[src/rtl/fetch_prefetch_queue.sv]
// Instruction fetch front end: owns the fetch PC, issues credit-limited requests
// to a variable-latency instruction memory, buffers returned words with their
// PCs and hands them to the IF/ID register. A redirect flushes the queue and
// marks every in-flight response as stale so it is dropped on return.
module fetch_prefetch_queue #(
    parameter int unsigned DEPTH     = 4,
    parameter int unsigned MAX_OUTST = 2,
    parameter logic [31:0] RESET_PC  = 32'h00000000
) (
    input  logic        clk,
    input  logic        rst,
    input  logic        redirect,
    input  logic [31:0] redirect_pc,
    output logic        imem_req,
    output logic [31:0] imem_addr,
    input  logic        imem_gnt,
    input  logic        imem_rvalid,
    input  logic [31:0] imem_rdata,
    output logic        dec_valid,
    input  logic        dec_ready,
    output logic [31:0] dec_inst,
    output logic [31:0] dec_pc
);
    localparam int unsigned    PW       = $clog2(DEPTH);
    localparam int unsigned    CW       = PW + 1;
    localparam int unsigned    OW       = $clog2(MAX_OUTST + 1);
    localparam int unsigned    TW       = (MAX_OUTST > 1) ? $clog2(MAX_OUTST) : 1;
    localparam logic [TW-1:0]  TAG_LAST = TW'(MAX_OUTST - 1);
    localparam logic [31:0]    NOP      = 32'h00000013;

    // RUN: responses are live; DRAIN: stale responses still in flight
    typedef enum logic {
        RUN,
        DRAIN
    } state_e;

    state_e        state_q, state_d;
    logic [31:0]   fetch_pc_q, fetch_pc_d;
    logic [OW-1:0] outst_q, outst_d;
    logic [OW-1:0] discard_q, discard_d;
    logic [CW-1:0] count_q, count_d;
    logic [PW-1:0] wr_ptr_q, wr_ptr_d;
    logic [PW-1:0] rd_ptr_q, rd_ptr_d;
    logic [TW-1:0] tag_wr_q, tag_wr_d;
    logic [TW-1:0] tag_rd_q, tag_rd_d;
    logic [31:0]   last_pc_q, last_pc_d;
    logic          started_q;

    // Queue storage and the in-order PC tag FIFO (no reset needed)
    logic [31:0]   q_inst [DEPTH];
    logic [31:0]   q_pc   [DEPTH];
    logic [31:0]   tag_pc [MAX_OUTST];

    logic          grant;
    logic          push;
    logic          pop;
    logic [31:0]   credit_use;
    logic          redirect_pc_lsb_unused;

    // Redirect targets are word aligned; the low bits are dropped
    assign redirect_pc_lsb_unused = ^redirect_pc[1:0];
    assign imem_addr              = fetch_pc_q;

    // Next-state and output logic; redirect overrides push, pop and grant
    always_comb begin
        state_d    = state_q;
        fetch_pc_d = fetch_pc_q;
        outst_d    = outst_q;
        discard_d  = discard_q;
        count_d    = count_q;
        wr_ptr_d   = wr_ptr_q;
        rd_ptr_d   = rd_ptr_q;
        tag_wr_d   = tag_wr_q;
        tag_rd_d   = tag_rd_q;
        last_pc_d  = last_pc_q;

        // Live (non-stale) in-flight requests plus stored words must fit the queue
        credit_use = 32'(outst_q) - 32'(discard_q) + 32'(count_q);
        imem_req   = started_q && (credit_use < 32'(DEPTH))
                     && (32'(outst_q) < 32'(MAX_OUTST)) && !redirect;
        grant      = imem_req && imem_gnt;

        dec_valid  = (count_q != '0);
        dec_inst   = dec_valid ? q_inst[rd_ptr_q] : NOP;
        dec_pc     = dec_valid ? q_pc[rd_ptr_q] : last_pc_q;

        pop        = dec_valid && dec_ready && !redirect;
        push       = imem_rvalid && (state_q == RUN) && !redirect;

        if (dec_valid) begin
            last_pc_d = q_pc[rd_ptr_q];
        end

        // Outstanding and tag FIFO track the memory, independent of flushing
        outst_d = outst_q + OW'(grant) - OW'(imem_rvalid);
        if (grant) begin
            tag_wr_d = (tag_wr_q == TAG_LAST) ? '0 : tag_wr_q + TW'(1);
        end
        if (imem_rvalid) begin
            tag_rd_d = (tag_rd_q == TAG_LAST) ? '0 : tag_rd_q + TW'(1);
        end

        if (redirect) begin
            count_d    = '0;
            wr_ptr_d   = '0;
            rd_ptr_d   = '0;
            fetch_pc_d = {redirect_pc[31:2], 2'b00};
            // Everything still in flight after this edge is stale
            discard_d  = outst_q + OW'(grant) - OW'(imem_rvalid);
        end else begin
            if (grant) begin
                fetch_pc_d = fetch_pc_q + 32'd4;
            end
            if (imem_rvalid && (state_q == DRAIN)) begin
                discard_d = discard_q - OW'(1);
            end
            if (push) begin
                wr_ptr_d = wr_ptr_q + PW'(1);
            end
            if (pop) begin
                rd_ptr_d = rd_ptr_q + PW'(1);
            end
            count_d = count_q + CW'(push) - CW'(pop);
        end

        state_d = (discard_d != '0) ? DRAIN : RUN;
    end

    // Control state registers
    always_ff @(posedge clk or negedge rst) begin
        if (!rst) begin
            state_q    <= RUN;
            fetch_pc_q <= RESET_PC;
            outst_q    <= '0;
            discard_q  <= '0;
            count_q    <= '0;
            wr_ptr_q   <= '0;
            rd_ptr_q   <= '0;
            tag_wr_q   <= '0;
            tag_rd_q   <= '0;
            last_pc_q  <= '0;
            started_q  <= 1'b0;
        end else begin
            state_q    <= state_d;
            fetch_pc_q <= fetch_pc_d;
            outst_q    <= outst_d;
            discard_q  <= discard_d;
            count_q    <= count_d;
            wr_ptr_q   <= wr_ptr_d;
            rd_ptr_q   <= rd_ptr_d;
            tag_wr_q   <= tag_wr_d;
            tag_rd_q   <= tag_rd_d;
            last_pc_q  <= last_pc_d;
            started_q  <= 1'b1;
        end
    end

    // Write returned word with the PC tag of its request into the queue
    always_ff @(posedge clk) begin
        if (push) begin
            q_inst[wr_ptr_q] <= imem_rdata;
            q_pc[wr_ptr_q]   <= tag_pc[tag_rd_q];
        end
    end

    // Record the address of each granted request in issue order
    always_ff @(posedge clk) begin
        if (grant) begin
            tag_pc[tag_wr_q] <= fetch_pc_q;
        end
    end

    a_no_overflow: assert property (@(posedge clk) disable iff (!rst)
        !(push && !pop && (count_q == CW'(DEPTH))));
    a_no_spurious_rvalid: assert property (@(posedge clk) disable iff (!rst)
        !(imem_rvalid && (outst_q == '0)));
    a_addr_aligned: assert property (@(posedge clk) disable iff (!rst)
        imem_addr[1:0] == 2'b00);

endmodule

[config.mk]
export PLATFORM = asap7
export DESIGN_NAME = fetch_prefetch_queue
export DESIGN_NICKNAME = d
export VERILOG_FILES = /design/src/rtl/fetch_prefetch_queue.sv
export SDC_FILE = /design/constraint.sdc
export NUM_CORES = 1
export LEC_CHECK = 0
export ABC_CLOCK_PERIOD_IN_PS = 1230
export BUFFER_PORTS_ARGS = -buffer_cell BUFx2_ASAP7_75t_R
export CELL_PAD_IN_SITES_DETAIL_PLACEMENT = 1
export CELL_PAD_IN_SITES_GLOBAL_PLACEMENT = 2
export CORE_MARGIN = 1
export CORE_UTILIZATION = 43
export CORNER = TC
export CTS_CLUSTER_SIZE = 30
export DETAILED_ROUTE_END_ITERATION = 8
export PLACE_DENSITY_LB_ADDON = 0.1
export SLEW_MARGIN = 10
export SYNTH_ARGS = -nofsm -noshare
export SYNTH_HDL_FRONTEND = slang
export SYNTH_SLANG_ARGS = --single-unit
export TNS_END_PERCENT = 30
[constraint.sdc]
# times in ps, capacitances in fF
create_clock -name clk -period 1230 [get_ports clk]
set_clock_uncertainty 15 [all_clocks]
set_input_delay 184.5 -clock clk [delete_from_list [all_inputs] [get_ports clk]]
set_output_delay 184.5 -clock clk [all_outputs]
set_load 1 [all_outputs]
==> flow_summary.yaml, run 1 <==
routing:
  vias: 16810
  drc: 0
  wl_per_cell_um: 2.386
  antenna_left: 0
  drtIter0Drc: 319
  wl_um: 5404
  drt_pre_antenna_iters: 4
  vias_per_cell: 7.423
setup_path:
  crit_type: "flip-flop to output pin"
  cpPeakStageDelay_ps: 83
  crit_path_frequent_cell: "BUFx3"
  r2r_start: "discard_q[0]"
  crit_start: "count_q[2]"
  cp-start-kind: "flip-flop"
  rr_worst_depth: 10
  rrSetupSlack_ps: 516
  worstReg2RegEnd: "tag_pc[0][12]"
  crit_required_ps: 1031
  crit_path_end_kind: "output pin"
  worstPathMaxFanout: 59
  slowest_stage: "OA211x2"
  critPathArrivalTime_ps: 520
  path_cells: "AND3x1, BUFx3, INVx2, BUFx3, OA211x2, AOI21x1, BUFx2"
synthesis:
  yosysSeqAreaShare: 0.4671
  ys_types: 37
  synth_seq_cells: 385
  yosysWarnings: 1
  synth_area_um2: 254.8
  synth.avg_cell_area_um2: 0.1321
  syn-instance-count: 1929
cells_and_area:
  diodes: 0
  num-fill-cells: 3736
  layout_common_cells: "354 x AO21x1, 308 x DFFHQNx1, 262 x NOR2x1"
  multiInputGateArea_um2: 118.3
  final_nets: 2143
  final_common_cell: "AO21x1"
  seqCellArea_um2: 119.0
  drive_gt1_frac: 0.2832
  syn2layout_area_growth_pct: 8.109
clock_tree:
  clock_sinks: 385
  ctsResizeCount: 0
  clk_pin_slew_ps: 16
  tritoncts: "built"
  hold_buffers: 0
  htree_levels: 1
  clk_latency_ps: 94
  ctsLongestPathBuffers: 3
  cts_made_buffers: 23
  postCtsSetupBuffers: 0
  cts-root-buf: "BUFx8"
place:
  dpl.hpwl_um: 3303
  routabilityCongestion: 0.5295
  dp_slack_ps: 488.6
  io_buffers: 163
die:
  die_w_um: 26.34
  chipHeight_um: 26.34
  row_count: 89
  core_um2: 583.9
  dieArea_um2: 693.8
  io_pins: 168
  initial_core_util: 0.4363
global_route:
  grt_max_degree: 191
  grt_usage: 0.09166
  grt_pass1_wl_um: 8401
  grt_pass1_vias: 16150
  globalRouteOverflowTotal: 0
hold_path:
  holdPathEnd: "last_pc_q[22]"
  hold_path.class: "flip-flop to flip-flop"
  holdPathStages: 1
  min_from: "last_pc_q[22]"
timing:
  setup-tns-final_ps: 0
  finalHoldViolations: 0
  fmax_ghz: 1.390
  period_minus_slack_ps: 719.6
  finalSetupViolations: 0
  worstMarginPinSlew_ps: 284.0
  rsz0062_at_grt: "false"
  max_slew_margin: 0.1126
  slew_violations: 0
  fin_crit_sh: 0.5851
  setup_slack_ps: 510.4
flow_run:
  maxCapViolations: 0
power_and_ir_drop:
  powerDensity_nw_per_um2: 6146
  max-vdd-ir-drop_uv: 1717
  p_leak_nw: 224.9
status:
  outcome: "complete, no violations"
[cell families after synthesis]
kind of cell               synth area share
other                             0.0003434
buffers and inverters               0.06810
AOI/OAI and AO/OA                    0.2457
DFF                                  0.4671
xor gates and xnor gates            0.01270
and+or+nand+nor                      0.2045
adders and majority gates          0.001602
[worst max-delay path, delay by kind of cell (launching register included)]
kind	cells	cell delay, ps
buf+inv	4	184
simple gates	1	31
compound gates	2	107
flops	1	78
[area by class of cell]
cell class,count,share of cell area
clock buffer,36,0.03028
clock inverter,5,0.002382
inverter,150,0.02398
timing repair buffer,181,0.05013
tap,178,0.01884
multi-input combinational,1250,0.4296
sequential,385,0.4321
tie,80,0.01270
[report_power, final]
group | switching (mW) | internal [mW] | total, mW
clock | 0.130 | 0.140 | 0.270
sequential | 0.0951 | 0.617 | 0.712
combinational | 0.331 | 0.380 | 0.711
[how the worst max path moves through the flow]
| stage | to | slack [ps] | cells after the start |
|---|---|---|---|
| 6_report | dec_pc[27] | 510 | 7 |
| 5_1_grt | dec_pc[24] | 480 | 7 |
| 4_1_cts | dec_pc[5] | 493 | 7 |
| 3_5_place_dp | tag_pc[0][11] | 489 | 11 |
| 3_3_place_gp | tag_pc[0][12] | 492 | 11 |
| 2_1_floorplan | imem_req | 667 | 8 |
[synth_stat cells]
cell | count | area share
XOR2x2 | 2 | 0.0013
AOI211x1 | 1 | 0.00069
XNOR2x2 | 16 | 0.010
NAND2x1 | 131 | 0.045
OR4x1 | 4 | 0.0016
INVx2 | 1 | 0.00023
OR2x2 | 41 | 0.014
AO22x1 | 1 | 0.00052
TIEHIx1 | 1 | 0.00017
FAx1 | 2 | 0.0016
TIELOx1 | 1 | 0.00017
OR3x2 | 1 | 0.00040
AO21x1 | 354 | 0.12
BUFx3 | 4 | 0.0014
AO221x1 | 4 | 0.0023
DFFASRHQNx1 | 77 | 0.11
OAI21x1 | 4 | 0.0018
AND2x2 | 81 | 0.028
BUFx6f | 5 | 0.0029
BUFx2 | 133 | 0.038
AO32x1 | 20 | 0.0092
OR3x1 | 39 | 0.013
OA211x2 | 97 | 0.044
AO21x2 | 1 | 0.00040
AND3x1 | 11 | 0.0038
OA21x2 | 125 | 0.050
DFFHQNx1 | 308 | 0.35
XNOR2x1 | 2 | 0.0014
AOI22x1 | 1 | 0.00057
AND2x4 | 1 | 0.00057
AOI21x1 | 31 | 0.014
NOR2x1 | 262 | 0.090
INVx1 | 149 | 0.026
AND4x1 | 6 | 0.0024
OR5x1 | 5 | 0.0023
AND5x1 | 6 | 0.0027
OR2x4 | 1 | 0.00046
[per-stage QoR]
| stage | area [um2] | hold WS [ps] | instances | power (mW) | util |
|---|---|---|---|---|---|
| floorplan | 258.2 | 41.25 | 2007 | 1.313 | - |
| global placement | 266.4 | 40.08 | 2224 | 1.431 | 0.4563 |
| detailed placement | 266.4 | 40.38 | 2224 | 1.441 | 0.4563 |
| CTS | 275.4 | 39.94 | 2265 | 1.707 | 0.4717 |
| global route | 275.4 | 40.80 | 2265 | 1.759 | 0.4717 |
| finish | 275.4 | 39.89 | 2265 | 1.693 | 0.4717 |
[registers in the layout (all words and copies together) (netlist names)]
register and flops:
q_pc 120, wr_ptr_q 2, tag_rd_q 1, tag_wr_q 1, started_q 1, discard_q 2
tag_pc 60, count_q 3, q_inst 128, outst_q 2, rd_ptr_q 2, last_pc_q 32
imem_addr 30, state_q 1
[per-layer routing]
metal / track usage / routed length [um] / up-vias
M1: - / - / 6596
M2: 0.2408 / 2550 / 9522
M3: 0.1733 / 2381 / 594
M4: 0.01943 / 344 / 101
M5: 0.01510 / 128 / 0
M6: 0 / 0 / 0
M7: 0 / 0 / -
(Power assumes the default switching activity.)
==> run 2: changes to the inputs <==
--- a/config.mk
+++ b/config.mk
@@ -5,12 +5,13 @@
 export SDC_FILE = /design/constraint.sdc
 export NUM_CORES = 1
 export LEC_CHECK = 0
-export ABC_CLOCK_PERIOD_IN_PS = 1230
+export ABC_AREA = 1
+export ABC_CLOCK_PERIOD_IN_PS = 650
 export BUFFER_PORTS_ARGS = -buffer_cell BUFx2_ASAP7_75t_R
 export CELL_PAD_IN_SITES_DETAIL_PLACEMENT = 1
 export CELL_PAD_IN_SITES_GLOBAL_PLACEMENT = 2
 export CORE_MARGIN = 1
-export CORE_UTILIZATION = 43
+export CORE_UTILIZATION = 36
 export CORNER = TC
 export CTS_CLUSTER_SIZE = 30
 export DETAILED_ROUTE_END_ITERATION = 8
==> constraint.sdc (replaced) <==
# times in ps, capacitances in fF
create_clock -name clk -period 650 [get_ports clk]
set_clock_uncertainty 15 [all_clocks]
set_input_delay 97.5 -clock clk [delete_from_list [all_inputs] [get_ports clk]]
set_output_delay 97.5 -clock clk [all_outputs]
set_load 1 [all_outputs]
==> run 2 against run 1 <==
Sequential share of layout area shrank 1.2 points. Design area is 2.9% higher. Non-clock buffer count rose by 14. Sequential power increased by 84%. Cell count rose by 5.8%. Via count decreased by 2.0%. Power up 83%. Utilization down 7.6 points. Sequential cell count unchanged. Largest cell class unchanged.
==> flow_summary.yaml, run 2 <==
die:
  core_um2: 715.9
  initial_core_util: 0.3617
  die_w_um: 28.82
  io_pins: 168
  dieArea_um2: 830.5
  chipHeight_um: 28.82
  row_count: 99
global_route:
  globalRouteOverflowTotal: 0
  grt_usage: 0.07979
  grt_pass1_vias: 15860
  grt_pass1_wl_um: 8646
  grt_max_degree: 124
flow_run:
  maxCapViolations: 0
timing:
  slew_violations: 0
  finalSetupViolations: 0
  rsz0062_at_grt: "false"
  setup_slack_ps: 78.62
  fmax_ghz: 1.750
  max_slew_margin: 0.2642
  fin_crit_sh: 0.8790
  setup-tns-final_ps: 0
  finalHoldViolations: 0
  worstMarginPinSlew_ps: 235.5
  period_minus_slack_ps: 571.4
synthesis:
  yosysTopAreaCellShare: 0.3468
  synth_area_um2: 258.9
  synth_top_area_cell: "DFFHQNx1"
  syn-instance-count: 1970
  yosysMostFrequentCell: "AO21x1"
  yosysSeqAreaShare: 0.4596
  ys_types: 39
  ys.flop_type: "DFFHQNx1"
  synth_seq_cells: 385
  yosysWarnings: 1
  yosys-top-cells-count: "453 x AO21x1, 308 x DFFHQNx1, 302 x NOR2x1"
  async_reset_ff_frac: 0.2000
  synth.avg_cell_area_um2: 0.1314
  synthTopCellsByArea: "DFFHQNx1 35%, AO21x1 15%, DFFASRHQNx1 11%, NOR2x1 10%, OA21x2 6.7%"
hold_path:
  min_from: "redirect_pc[13]"
  holdPathStages: 2
  holdPathEnd: "imem_addr[13]"
  hold_path.class: "input pin to flip-flop"
routing:
  vias_per_cell: 6.876
  wl_per_cell_um: 2.331
  drtIter0Drc: 321
  antenna_left: 0
  wl_um: 5587
  drc: 0
  vias: 16480
  drt_pre_antenna_iters: 4
power_and_ir_drop:
  swShare: 0.3354
  comb_power_share: 0.392
  pwr-share-seq: 0.423
  clock_power_share: 0.185
  max-vdd-ir-drop_uv: 4902
  powerDensity_nw_per_um2: 10900
  power_switching_mw: 1.036
  p_leak_nw: 236.9
  internal-power_mw: 2.053
  power_mw: 3.089
cells_and_area:
  registers.top_by_ff_count: "q_inst"
  largest_reg_flops: 128
  final_cell_area_um2: 283.5
  final_nets: 2203
  layout_common_cells: "453 x AO21x1, 308 x DFFHQNx1, 302 x NOR2x1"
  num-fill-cells: 4311
  final_common_cell: "AO21x1"
  syn2layout_area_growth_pct: 9.476
  diodes: 0
  drive_gt1_frac: 0.2359
  reg_top3: "q_inst x128, q_pc x120, tag_pc x60"
setup_path:
  crit_path_frequent_cell: "INVx1"
  crit_type: "flip-flop to output pin"
  r2r_start: "outst_q[0]"
  critPathArrivalTime_ps: 459
  rr_worst_depth: 12
  cpPeakStageDelay_ps: 87
  crit_required_ps: 538
  cp_top_family: "simple AND/OR/NAND/NOR gates"
  worstReg2RegEnd: "tag_pc[1][17]"
  cp.buffers_inverters: 4
  path_cells: "INVx1, OR2x2, FAx1, NOR2x1, INVx1, OAI21x1, NAND2x2, INVx3, NOR2x2, BUFx2"
  rrSetupSlack_ps: 118
  worstPathMaxFanout: 5
  crit_path_end_kind: "output pin"
  slowest_stage: "DFFASRHQNx1"
  cp-start-kind: "flip-flop"
clock_tree:
  clk_pin_slew_ps: 16
  htree_levels: 1
  cts_made_buffers: 24
  clk_latency_ps: 96
  cts-root-buf: "BUFx8"
  clock_sinks: 385
  tritoncts: "built"
  ctsLongestPathBuffers: 3
place:
  routabilityCongestion: 0.5223
  placed_area_um2: 272.7
  dp_slack_ps: 124.1
  io_buffers: 163
  dpl.hpwl_um: 3585
status:
  outcome: "complete, no violations"
run 2: final cells by class:
class	count	area (um2)	share of cell area
Timing Repair Buffer	195	15.32	0.05406
Tap cell	248	7.232	0.02551
Sequential cell	385	119.0	0.4198
Clock inverter	8	0.8602	0.003035
Clock buffer	36	9.608	0.03389
Inverter	210	9.433	0.03328
Multi-Input combinational cell	1235	118.5	0.4181
Tie cell	80	3.499	0.01234
run 2: repair_timing:
item | 4_1_cts | 5_1_grt
hold buffers | 3 | 1
resized for setup | 0 | 0
setup buffers | 0 | 0
endpoints found under the hold margin | 3 | 1
setup endpoints to repair | 0 | 0
run 2: worst max path at each step:
stage               slack, ps  cells after the start       start       endpoint
floorplan                 215                     14  outst_q[0]  tag_pc[1][31]
global placement          129                     12  outst_q[0]  tag_pc[1][16]
detailed placement        124                     12  outst_q[0]  tag_pc[1][27]
CTS                        66                     10  outst_q[0]       imem_req
global route               53                     10  outst_q[0]       imem_req
finish                     79                     10  outst_q[0]       imem_req
run 2: kinds of logic after synthesis:
| kind of cell | after synthesis | synth area share |
|---|---|---|
| compound gates | 768 | 0.2873 |
| simple gates | 442 | 0.1543 |
| flops | 385 | 0.4596 |
| buf+inv | 348 | 0.08238 |
| xor+xnor | 23 | 0.01447 |
| fa+ha+maj | 2 | 0.001577 |
| other cells | 2 | 0.0003378 |
run 2: through the flow:
stage                     std cells  utilization  hold slack [ps]
after floorplan                2048            -            40.06
after global placement         2349       0.3809            39.38
after detailed placement       2349       0.3809            39.57
after CTS                      2396       0.3959           0.4449
after global routing           2397       0.3960           0.4852
final                          2397       0.3960            8.713
run 2: power by group through the flow:
stage,Clock (mW),Sequential [mW],Combinational [mW]
after global placement,0,1.33,1.21
after detailed placement,0,1.33,1.22
after global routing,0.607,1.32,1.29
final,0.573,1.31,1.21
after floorplan,0,1.31,1.01
after CTS,0.586,1.31,1.23
run 2: layer usage:
| metal | track usage | wire length [um] |
|---|---|---|
| M3 | 0.1498 | 2438 |
| M4 | 0.01608 | 306 |
| M2 | 0.2115 | 2714 |
| M5 | 0.01312 | 128 |
| M6 | 0 | 0 |
| M7 | 0 | 0 |
